## src/rtl/cyclic_shift_reg_ctrl.sv

```systemverilog
// Job sequencer for a cyclic shift register: latches a descriptor, streams in the fill writes,
// then issues rotate-reads through a valid/ready port for the programmed number of rotations.
module cyclic_shift_reg_ctrl #(
  parameter int unsigned R_DEPTH      = 24,
  parameter int unsigned R_DATA_WIDTH = 16,
  parameter int unsigned W_DATA_WIDTH = 192,
  parameter int unsigned REPEAT_WIDTH = 8,
  localparam int unsigned RATIO        = W_DATA_WIDTH / R_DATA_WIDTH,
  localparam int unsigned W_DEPTH      = R_DEPTH / RATIO,
  localparam int unsigned W_ADDR_WIDTH = (W_DEPTH > 1) ? $clog2(W_DEPTH) : 1,
  localparam int unsigned R_ADDR_WIDTH = (R_DEPTH > 1) ? $clog2(R_DEPTH) : 1
) (
  input  logic                    clk,
  input  logic                    reset,
  input  logic                    clken,
  input  logic                    cfg_valid,
  output logic                    cfg_ready,
  input  logic [W_ADDR_WIDTH-1:0] cfg_w_addr_max,
  input  logic [R_ADDR_WIDTH-1:0] cfg_r_addr_max,
  input  logic [REPEAT_WIDTH-1:0] cfg_repeats,
  input  logic                    s_valid,
  output logic                    s_ready,
  output logic                    m_valid,
  input  logic                    m_ready,
  output logic                    m_last,
  output logic                    m_rot_last,
  output logic                    w_en,
  output logic                    r_en,
  output logic [W_ADDR_WIDTH-1:0] w_addr_max,
  output logic [R_ADDR_WIDTH-1:0] r_addr_max,
  output logic                    busy
);

  typedef enum logic [1:0] {
    StIdle,
    StFill,
    StDrain
  } state_e;

  state_e                  state_q;
  logic [W_ADDR_WIDTH-1:0] w_cnt_q;
  logic [R_ADDR_WIDTH-1:0] r_cnt_q;
  logic [REPEAT_WIDTH-1:0] rep_cnt_q;
  logic [W_ADDR_WIDTH-1:0] w_addr_max_q;
  logic [R_ADDR_WIDTH-1:0] r_addr_max_q;
  logic [REPEAT_WIDTH-1:0] repeats_q;

  logic in_fill;
  logic in_drain;
  logic fill_done;
  logic rot_wrap;
  logic job_done;

  // All handshake outputs are gated by reset so they read 0 during a mid-job reset cycle.
  assign in_fill  = (state_q == StFill) && !reset;
  assign in_drain = (state_q == StDrain) && !reset;

  assign cfg_ready = (state_q == StIdle) && !reset;
  assign busy      = (state_q != StIdle) && !reset;

  assign s_ready = in_fill && clken;
  assign w_en    = s_valid && s_ready;

  assign m_valid = in_drain;
  assign r_en    = m_valid && m_ready && clken;

  assign fill_done  = (w_cnt_q == w_addr_max_q);
  assign rot_wrap   = (r_cnt_q == r_addr_max_q);
  assign job_done   = (rep_cnt_q == repeats_q);
  assign m_rot_last = m_valid && rot_wrap;
  assign m_last     = m_rot_last && job_done;

  assign w_addr_max = w_addr_max_q;
  assign r_addr_max = r_addr_max_q;

  always_ff @(posedge clk) begin
    if (reset) begin
      state_q      <= StIdle;
      w_cnt_q      <= '0;
      r_cnt_q      <= '0;
      rep_cnt_q    <= '0;
      w_addr_max_q <= '0;
      r_addr_max_q <= '0;
      repeats_q    <= '0;
    end else if (clken) begin
      unique case (state_q)
        StIdle: begin
          if (cfg_valid) begin
            w_addr_max_q <= cfg_w_addr_max;
            r_addr_max_q <= cfg_r_addr_max;
            repeats_q    <= cfg_repeats;
            w_cnt_q      <= '0;
            r_cnt_q      <= '0;
            rep_cnt_q    <= '0;
            state_q      <= StFill;
          end
        end
        StFill: begin
          if (w_en) begin
            if (fill_done) begin
              // Ending at 0 keeps the shift register's own write pointer aligned for the next job.
              w_cnt_q <= '0;
              state_q <= StDrain;
            end else begin
              w_cnt_q <= w_cnt_q + 1'b1;
            end
          end
        end
        StDrain: begin
          if (r_en) begin
            if (rot_wrap) begin
              r_cnt_q <= '0;
              if (job_done) begin
                rep_cnt_q <= '0;
                state_q   <= StIdle;
              end else begin
                rep_cnt_q <= rep_cnt_q + 1'b1;
              end
            end else begin
              r_cnt_q <= r_cnt_q + 1'b1;
            end
          end
        end
        default: state_q <= StIdle;
      endcase
    end
  end

endmodule

```

## config.mk

```make
export PLATFORM = asap7
export DESIGN_NAME = cyclic_shift_reg_ctrl
export DESIGN_NICKNAME = d
export VERILOG_FILES = /design/src/rtl/cyclic_shift_reg_ctrl.sv
export SDC_FILE = /design/constraint.sdc
export NUM_CORES = 1
export LEC_CHECK = 0
export BUFFER_PORTS_ARGS = -buffer_cell BUFx4_ASAP7_75t_R
export CAP_MARGIN = 40
export CORE_UTILIZATION = 62
export CORNER = BC
export CTS_BUF_LIST = BUFx4_ASAP7_75t_R
export DETAILED_ROUTE_END_ITERATION = 12
export GPL_TIMING_DRIVEN = 0
export MAX_ROUTING_LAYER = M5
export PLACE_DENSITY = 0.89
export SLEW_MARGIN = 10
export SYNTH_ARGS = -nofsm -noshare
export SYNTH_HDL_FRONTEND = slang
export SYNTH_SLANG_ARGS = --single-unit
```

## constraint.sdc

```tcl
# times in ps, capacitances in fF
create_clock -name clk -period 397 [get_ports clk]
set_input_delay 19.85 -clock clk [delete_from_list [all_inputs] [get_ports clk]]
set_output_delay 19.85 -clock clk [all_outputs]
set_load 2 [all_outputs]
```

==> results of run 1 <==
==> where the power goes <==
| group | internal (mW) | switching [mW] | leakage [nW] |
|---|---|---|---|
| clock | 0.0335 | 0.0430 | 0.511 |
| sequential | 0.130 | 0.00968 | 4.91 |
| combinational | 0.0615 | 0.0556 | 14.1 |
==> logic make-up (layout without fill, tap and decap cells) <==
kind of cell	Yosys count	in the layout	synth area share [%]
buffers and inverters	30	71	6.77
AO/OA/AOI/OAI	51	51	25.7
XOR/XNOR	13	13	8.35
AND/OR/NAND/NOR	64	64	24.2
flip-flops	30	30	35.0
==> area by class of cell <==
class,count,area [um^2]
flip-flops and latches,30,8.75
multi-input cells,128,14.5
fillers,189,8.86
repair buffers,33,3.34
inverters,22,0.962
clock buffers,5,0.510
well taps,46,1.34
clock inverters,3,0.204
plain buffers,8,0.729
==> registers in the layout, summed over array words and instances, names as in the netlist <==
signal,cells
repeats_q,8
r_addr_max,5
w_cnt_q,1
state_q,2
r_cnt_q,5
w_addr_max,1
rep_cnt_q,8
==> worst max-delay path: cells and delay by family, from the launching register on <==
kind / cells / cell delay [ps]
and+or+nand+nor: 3 / 61
DFF: 1 / 54
buffers and inverters: 2 / 24
xor gates and xnor gates: 1 / 28
==> layer usage <==
| layer | share of wire (%) | wire length, um |
|---|---|---|
| M7 | 0 | 0 |
| M6 | 0 | 0 |
| M5 | 4.4 | 22 |
| M4 | 6.4 | 32 |
| M3 | 49 | 246 |
| M2 | 40 | 197 |
==> how the worst max path moves through the flow <==
stage                       from            end  slack (ps)  cells past startpoint
floorplan             state_q[1]  r_addr_max[1]         209                      7
global placement      state_q[1]  r_addr_max[1]         196                      7
detailed placement    state_q[1]  r_addr_max[3]         194                      7
CTS                 rep_cnt_q[0]         m_last         169                      6
global route        rep_cnt_q[0]         m_last         163                      6
finish              rep_cnt_q[0]         m_last         168                      6
==> layout by cell type, fill, tap and decap left out, types with 4 or more instances in the layout <==
cell type,n
OR3x1,5
AND4x1,5
NAND2x1,18
BUFx2,7
NOR2x1,4
OR2x2,5
OA211x2,15
AND3x1,5
DFFHQNx1,30
OA21x2,7
OR4x1,6
AO21x1,6
INVx1,22
XOR2x2,11
AO32x1,6
AND2x2,10
BUFx4,37
==> reports/results.ini, run 1 <==
[grt]
grt_util_m4_pct=2.60
use_m2_pct=20.3
groute.usage.overall_pct=12.4
grt_max_degree=11
overflow=0
grt_pass1_vias=1895
grtUsagem3_pct=19.5
grt.busiest_layer=M2
grt_pass1_wl_um=831

[timing]
rsz0062_at_grt=no
fmax_mhz=4370
fin_worst_hold_slack_ps=1.85
tns_ps=0
relSlewSlack_pct=81.7
drv_slew=0
worstMarginPinSlew_ps=58.4
clock_skew_ps=2.70
final.period_utilization_pct=57.7
fin_ws_ps=168
finalHoldViolations=0
fin_crit_ps=229
setup_violations=0

[die]
fp.dieArea_um2=69.7
start_util_pct=63.7
die_x_um=8.35
core_um2=39.2
rows=23
ios=34
die_y_um=8.35

[hold_path]
hold_path_depth=3
min-delay-start=reset
holdPathEnd=state_q[0]
hp-class=primary input to flip-flop

[place]
place.gp.congestion=0.556
place_ws_ps=194
dpl.hpwl_um=397
portBuffers=32
dp.cells=266
place_area_um2=29.6

[clock_network]
clock_tree.root_cell=BUFx4
cts_setup_buffers=0
cts.reportedPaths.clkPinSlew_ps=16
postCtsResizedCells=0
clock_latency_ps=41
cts_made_buffers=5
hold_buffers=1
cts_tree=built
clk_path_buf_depth=2
h-tree-depth=2
cts.sinks=30

[synthesis]
ys_warn_count=1
syn_area_um2=25.0
yosys.area.top_type=DFFHQNx1
synth.cells.most_frequent=30 x DFFHQNx1, 22 x INVx1, 18 x NAND2x1
syn_nets=208
syn-mean-instance-area_um2=0.133
synth.most_common_cell=DFFHQNx1
synth_flop_cell=DFFHQNx1
synth_cell_types=34
synthArstFlopShare_pct=0
ys_seq_area_share_pct=35.0
synth_top_area_share_pct=35.0
yosys-top-cells-area=DFFHQNx1 35%, XOR2x2 7.1%, OA211x2 7.0%, NAND2x1 6.3%, INVx1 3.9%
ys_ff_latch=30
netlist_instances=188

[routing]
post_drt_wl_per_cell_um=1.81
drtAntennaViolNets=0
wl_um=497
drt_pre_antenna_iters=3
drt-initial-drc-count=35
vias=1904
drc=0
viasPerCell=6.92

[worst_setup_path]
critPathArrivalTime_ps=209
required_ps=377
cpMaxStageDelayCell=DFFHQNx1
worstReg2RegEnd=r_addr_max[3]
ff2ff_path_depth=7
start_kind=flip-flop
cp_max_fo=7
cp_slowest_stage_delay_ps=54
cp_cell_sequence=XOR2x2, OR4x1, OR2x2, INVx1, AND2x2, BUFx4
worstSetupPathType=flip-flop to output pin
regToRegStartpoint=state_q[1]
r2r_slack_ps=194
worst_setup_path_end_kind=output pin

[final_layout]
fin_cells=275
final_util_pct=77.4
fin_nets=248
diodes=0
drive_gt1_share_pct=45.9
final_area_um2=30.4
area_delta_synth_final_pct=21.6

[pwr]
p_leak_nw=19.5
max-vdd-ir-drop_uv=3290
powerDensity_nw_per_um2=11000
power_mw=0.334

[status]
status=completed

[run]
cap_violations=0

Note: power is estimated with default switching activity, not from simulation.
==> run 2, diff against run 1 <==
CORE_UTILIZATION = 52   (was 62)
PLACE_DENSITY = 0.8   (was 0.89)
clock period = 200 ps   (was 397 ps; I/O delays follow)
==> run 2 against run 1 <==
Clock skew is 0.53 ps lower; die area grew 14%; via count rose by 6.4%; highest routed layer unchanged; clock power grew 100%; largest cell class unchanged; combinational power is 120% higher; critical endpoint unchanged; largest power group unchanged.
==> reports/results.ini, run 2 (same netlist as run 1, synthesis figures left out) <==
[worst_setup_path]
start_kind=flip-flop  ; unchanged
cp_max_fo=2  ; was 7
worst_setup_path_end_kind=output pin  ; unchanged
cpMaxStageDelayCell=DFFHQNx2  ; was DFFHQNx1
r2r_slack_ps=7  ; was 194 ps
required_ps=190  ; was 377 ps
worstSetupPathType=flip-flop to output pin  ; unchanged
critPathArrivalTime_ps=189  ; was 209 ps
cp_cell_sequence=XOR2x2, OR4x1, OR2x2, INVx1, AND2x2, BUFx6f  ; was XOR2x2, OR4x1, OR2x2, INVx1, AND2x2, BUFx4
cp_slowest_stage_delay_ps=46  ; was 54 ps

[timing]
tns_ps=0  ; unchanged
final.period_utilization_pct=99.7
worstMarginPinSlew_ps=48.4  ; was 58.4 ps
fin_crit_ps=199
fin_worst_hold_slack_ps=5.31  ; was 1.85 ps
drv_slew=0  ; unchanged
fmax_mhz=5010
setup_violations=0  ; unchanged
clock_skew_ps=2.17  ; was 2.70 ps
finalHoldViolations=0  ; unchanged
rsz0062_at_grt=yes  ; was no
relSlewSlack_pct=84.9  ; was 81.7%

[routing]
post_drt_wl_per_cell_um=1.67  ; was 1.81 um
vias=2025  ; was 1904
drt-initial-drc-count=46  ; was 35
drtAntennaViolNets=0  ; unchanged
drc=0  ; unchanged
drt_pre_antenna_iters=4  ; was 3
viasPerCell=6.62  ; was 6.92
wl_um=512  ; was 497 um

[grt]
groute.usage.overall_pct=10.7  ; was 12.4%
grt_pass1_wl_um=833  ; was 831 um
grt_max_degree=11  ; unchanged
overflow=0  ; unchanged
grt_pass1_vias=1809  ; was 1895

[final_layout]
final_common_cell=BUFx4  ; unchanged
top_regs=rep_cnt_q x8, repeats_q x8  ; unchanged
area_delta_synth_final_pct=31.1  ; was 21.6%
multi_input_area_um2=14.6  ; was 14.5 um^2
drive_gt1_share_pct=53.1  ; was 45.9%
fin_cells=306  ; was 275
final_cell_mix=36 x BUFx4, 28 x DFFHQNx1, 22 x BUFx2  ; was 37 x BUFx4, 30 x DFFHQNx1, 22 x INVx1
regArea_um2=8.78  ; was 8.75 um^2
fin_nets=275  ; was 248
diodes=0  ; unchanged
fillers=231  ; was 189

[hold_path]
hp-class=primary input to flip-flop  ; unchanged

[die]
fp.dieArea_um2=79.7  ; was 69.7 um^2
die_y_um=8.93  ; was 8.35 um
die_x_um=8.93  ; was 8.35 um
ios=34  ; unchanged
core_um2=46.3  ; was 39.2 um^2
start_util_pct=54.0  ; was 63.7%
rows=25  ; was 23

[clock_network]
clk_path_buf_depth=2  ; unchanged
cts_made_buffers=5  ; unchanged
clock_tree.root_cell=BUFx4  ; unchanged
cts.reportedPaths.clkPinSlew_ps=16  ; about the same
h-tree-depth=2  ; unchanged
cts.sinks=30  ; unchanged
cts_tree=built  ; unchanged
clock_latency_ps=41  ; about the same

[place]
portBuffers=32  ; unchanged
place.gp.congestion=0.553  ; was 0.556
dp.cells=270  ; was 266
dpl.hpwl_um=369  ; was 397 um

[pwr]
power_mw=0.683  ; was 0.334 mW
p_leak_nw=21.9  ; was 19.5 nW
max-vdd-ir-drop_uv=4040  ; was 3290 uV
powerDensity_nw_per_um2=20900  ; was 11000 nW/um^2

[status]
status=completed  ; unchanged

[run]
cap_violations=0  ; unchanged

[run 2: cell types whose count changed in the layout (fill, tap and decap cells not counted), moves of 2 or more]
cell,change
BUFx2,+15
BUFx3,+12
DFFHQNx1,-2
DFFHQNx2,+2
[run 2: where the power goes]
part	switching [mW]	leakage (nW)	internal, mW	total (mW)
Combinational	0.115	16.3	0.138	0.253
Clock	0.0864	0.511	0.0665	0.153
Sequential	0.0183	5.00	0.259	0.277
[run 2: timing repair]
| action | in CTS | in global routing |
|---|---|---|
| setup endpoints to repair | 2 | 7 |
| setup buffers | 6 | 5 |
| gates cloned | 0 | 0 |
| gates resized for setup | 5 | 3 |
| pin swaps | 7 | 2 |
| hold endpoints to repair | 16 | 0 |
| hold buffers | 17 | 0 |
[run 2: area by class of cell]
type	count	area share, %
plain buffers	8	2.27
clock buffers	5	1.56
clock inverters	3	0.623
inverters	22	3.03
multi-input cells	128	44.4
flip-flops and latches	30	26.8
well taps	50	4.45
repair buffers	60	16.8
[run 2: through the flow]
step / instance area (um^2) / utilization, % / worst slack (ps)
finish: 32.7 / 70.7 / 0.514
global route: 32.7 / 70.7 / -4.75
CTS: 32.3 / 69.7 / 0.339
detailed placement: 29.7 / 64.2 / -2.98
global placement: 29.7 / 64.2 / -1.36
floorplan: 25.0 / - / 12.4
[run 2: worst max-delay path, delay by kind of cell (launching register included)]
kind / cells / cell delay (ps)
DFF: 1 / 46
and+or+nand+nor: 3 / 62
xor gates and xnor gates: 1 / 22
buffers and inverters: 2 / 18
[run 2: final timing paths]
| path | from | endpoint | depth (start not counted) |
|---|---|---|---|
| max | rep_cnt_q[1] | m_last | 6 |
| min | cfg_repeats[2] | repeats_q[2] | 3 |
| max reg2reg | r_cnt_q[2] | rep_cnt_q[3] | 5 |
| min reg2reg | w_cnt_q | w_cnt_q | 1 |
[run 2: metal layers]
metal	up-vias	GRT usage, %	wire [um]
M7	-	-	0
M6	0	-	0
M5	0	2.58	23
M4	28	3.04	40
M3	123	15.5	242
M2	1068	19.0	205
M1	806	-	-
==> run 3, diff against run 2 <==
ABC_AREA = 1   (was unset)
CORE_MARGIN = 2   (was unset)
CORE_UTILIZATION = 53   (was 52)
GPL_TIMING_DRIVEN = 1   (was 0)
==> run 3 against run 2 <==
Utilization up 1.4 points; non-clock buffer count unchanged; area after synthesis up 12%; fmax up 2.9%; total power down 21%; combinational power down 49%; hold slack worse by 5.1 ps; clock power up 9%; sequential cell count unchanged; largest cell class unchanged.
==> reports/results.ini, run 3 <==
[pwr]
pwr-share-comb_pct=23.7  ; was 37.1%
seqPwrFrac_pct=45.4  ; was 40.6%
powerDensity_nw_per_um2=14800  ; was 20900 nW/um^2
max-vdd-ir-drop_uv=4240  ; was 4040 uV
p_leak_nw=24.5  ; was 21.9 nW
pwr-share-clk_pct=30.9  ; was 22.4%
p_sw_mw=0.150  ; was 0.220 mW
sw_frac_of_total_pct=27.8  ; was 32.2%
intPower_mw=0.390  ; was 0.464 mW
power_mw=0.540  ; was 0.683 mW

[worst_setup_path]
ff2ff_path_depth=8  ; was 5
cp_slowest_stage_delay_ps=43  ; was 46 ps
path_buf_inv=1  ; was 2
cp_cell_sequence=XOR2x2, NOR2x2, NAND3x1, NOR2x1, AND3x1, BUFx4f  ; was XOR2x2, OR4x1, OR2x2, INVx1, AND2x2, BUFx6f
cp_top_family=simple AND/OR/NAND/NOR gates  ; unchanged
cp_max_fo=2  ; unchanged
start_kind=flip-flop  ; unchanged
worstReg2RegEnd=rep_cnt_q[2]  ; was rep_cnt_q[3]
critPathArrivalTime_ps=184  ; was 189 ps
path_depth=6  ; unchanged
worstSetupPathType=flip-flop to output pin  ; unchanged
r2r_slack_ps=12  ; was 7 ps
required_ps=190  ; about the same
worst_setup_path_end_kind=output pin  ; unchanged
cpMaxStageDelayCell=DFFHQNx1  ; was DFFHQNx2
regToRegStartpoint=state_q[1]  ; was r_cnt_q[2]

[timing]
fin_crit_ps=194  ; was 199 ps
relSlewSlack_pct=71.6  ; was 84.9%
drv_slew=0  ; unchanged
worstMarginPinSlew_ps=90.9  ; was 48.4 ps
setup_violations=0  ; unchanged
fin_ws_ps=6.22  ; was 0.514 ps
rsz0062_at_grt=no  ; was yes
clock_skew_ps=2.23  ; was 2.17 ps
finalHoldViolations=0  ; unchanged
final.period_utilization_pct=96.9  ; was 99.7%
fmax_mhz=5160  ; was 5010 MHz
tns_ps=0  ; unchanged

[place]
place_ws_ps=17.3  ; was -2.98 ps
dpl.hpwl_um=420  ; was 369 um
place_area_um2=33.5  ; was 29.7 um^2
place.gp.congestion=0.623  ; was 0.553
portBuffers=33  ; was 32

[final_layout]
fillers=279  ; was 231
top_regs=rep_cnt_q x8, repeats_q x8  ; unchanged
fin_nets=320  ; was 275
final_cell_mix=39 x BUFx4, 38 x NAND2x1, 31 x NOR2x1  ; was 36 x BUFx4, 28 x DFFHQNx1, 22 x BUFx2
drive_gt1_share_pct=45.8  ; was 53.1%
diodes=0  ; unchanged
final_common_cell=BUFx4  ; unchanged
final_area_um2=36.3  ; was 32.7 um^2
area_delta_synth_final_pct=30.0  ; was 31.1%
final_util_pct=72.1  ; was 70.7%

[clock_network]
cts_made_buffers=5  ; unchanged
cts.reportedPaths.clkPinSlew_ps=16  ; about the same
clock_tree.root_cell=BUFx4  ; unchanged
h-tree-depth=2  ; unchanged
cts.sinks=30  ; unchanged
cts_tree=built  ; unchanged
clock_latency_ps=41  ; about the same
clk_path_buf_depth=2  ; unchanged

[synthesis]
synthArstFlopShare_pct=0  ; unchanged
netlist_instances=229  ; was 188
synth_cell_types=24  ; was 34
synth.most_common_cell=NAND2x1  ; was DFFHQNx1
synth.cells.most_frequent=39 x NAND2x1, 32 x NOR2x1, 30 x DFFHQNx1, 30 x INVx1, 18 x AOI21x1  ; was 30 x DFFHQNx1, 22 x INVx1, 18 x NAND2x1
yosys-top-cells-area=DFFHQNx1 31%, NAND2x1 12%, NOR2x1 10%, XOR2x2 9.2%, AOI21x1 7.5%  ; was DFFHQNx1 35%, XOR2x2 7.1%, OA211x2 7.0%, NAND2x1 6.3%, INVx1 3.9%
ys_warn_count=1  ; unchanged
syn_area_um2=28.0  ; was 25.0 um^2
yosys.area.top_type=DFFHQNx1  ; unchanged
syn-mean-instance-area_um2=0.122  ; was 0.133 um^2
synth_top_area_share_pct=31.3  ; was 35.0%
ys_ff_latch=30  ; unchanged
syn_nets=249  ; was 208
synth_flop_cell=DFFHQNx1  ; unchanged
ys_seq_area_share_pct=31.3  ; was 35.0%

[grt]
grt_pass1_wl_um=870  ; was 833 um
groute.usage.overall_pct=6.96  ; was 10.7%
grt_max_degree=19  ; was 11
grt_pass1_vias=1905  ; was 1809
overflow=0  ; unchanged

[die]
ios=34  ; unchanged
core_um2=50.4  ; was 46.3 um^2
die_y_um=11.3  ; was 8.93 um
die_x_um=11.3  ; was 8.93 um
rows=26  ; was 25
start_util_pct=55.5  ; was 54.0%
fp.dieArea_um2=127  ; was 79.7 um^2

[routing]
vias=2030  ; was 2025
wl_um=541  ; was 512 um
viasPerCell=5.75  ; was 6.62
drc=0  ; unchanged
drtAntennaViolNets=0  ; unchanged
drt_pre_antenna_iters=2  ; was 4
post_drt_wl_per_cell_um=1.53  ; was 1.67 um
drt-initial-drc-count=8  ; was 46

[run]
cap_violations=0  ; unchanged

[hold_path]
min-delay-start=cfg_r_addr_max[4]  ; was cfg_repeats[2]
holdPathEnd=r_addr_max[4]  ; was repeats_q[2]
hp-class=primary input to flip-flop  ; unchanged
hold_path_depth=3  ; unchanged

[status]
status=completed  ; unchanged

run 3: changes by cell type in the layout (fill, tap and decap cells not counted), moves of 8 or more:
cell,delta
NAND2x1,+20
NOR2x1,+27
AND2x2,-8
OA21x2,+9
INVx1,+8
AOI21x1,+17
run 3: kinds of logic after synthesis:
| group | after synthesis | synth area share [%] |
|---|---|---|
| and+or+nand+nor | 86 | 28.8 |
| buffers and inverters | 40 | 7.14 |
| AOI/OAI and AO/OA | 52 | 20.6 |
| DFF | 30 | 31.3 |
| xor gates and xnor gates | 21 | 12.1 |
run 3: how the worst max path moves through the flow:
| stage | startpoint | end | slack [ps] |
|---|---|---|---|
| 2_1_floorplan | state_q[1] | rep_cnt_q[5] | 22 |
| 6_report | r_cnt_q[2] | m_last | 6 |
| 4_1_cts | state_q[1] | m_last | 1 |
| 5_1_grt | r_cnt_q[2] | m_last | 0.8 |
| 3_5_place_dp | state_q[1] | rep_cnt_q[0] | 17 |
| 3_3_place_gp | state_q[1] | rep_cnt_q[0] | 19 |
run 3: power by group through the flow:
stage / Sequential [mW] / Combinational, mW / Clock, mW
after global placement: 0.252 / 0.117 / 0
after CTS: 0.245 / 0.125 / 0.168
after detailed placement: 0.252 / 0.117 / 0
after global routing: 0.245 / 0.133 / 0.174
after floorplan: 0.252 / 0.0850 / 0
final: 0.245 / 0.128 / 0.167
run 3: worst min-delay path: stages:
cell    delay (ps)
BUFx2           10
BUFx4           17
OA21x2          16
run 3: layer usage:
| metal | part of all wire, % | GRT usage, % | vias to the layer above | wire length, um |
|---|---|---|---|---|
| M1 | - | - | 856 | - |
| M2 | 40 | 11.4 | 1058 | 217 |
| M3 | 45 | 9.75 | 89 | 241 |
| M4 | 8.1 | 1.99 | 27 | 44 |
| M5 | 7.0 | 3.20 | 0 | 38 |
| M6 | 0 | - | 0 | 0 |
| M7 | 0 | - | - | 0 |
run 3: through the flow:
step | hold slack [ps] | std cells
6_report | 0.233 | 353
5_1_grt | 0.0396 | 353
4_1_cts | 0.0103 | 347
3_5_place_dp | 32.5 | 320
3_3_place_gp | 32.4 | 320
2_1_floorplan | 15.6 | 229
run 3: final cells by class:
cell class | count | area (um^2) | area share, %
multi-input combinational | 159 | 17.3 | 47.7
sequential | 30 | 8.78 | 24.1
timing repair buffer | 68 | 6.23 | 17.1
inverter | 36 | 1.71 | 4.69
tap | 52 | 1.52 | 4.17
clock buffer | 7 | 0.714 | 1.97
clock inverter | 1 | 0.0729 | 0.201
run 3: what timing repair did:
action,CTS,global route
pin swaps,0,3
resized for setup,1,6
hold buffers,17,2
setup buffers,2,4
setup endpoints to repair,1,1
hold endpoints to repair,21,2
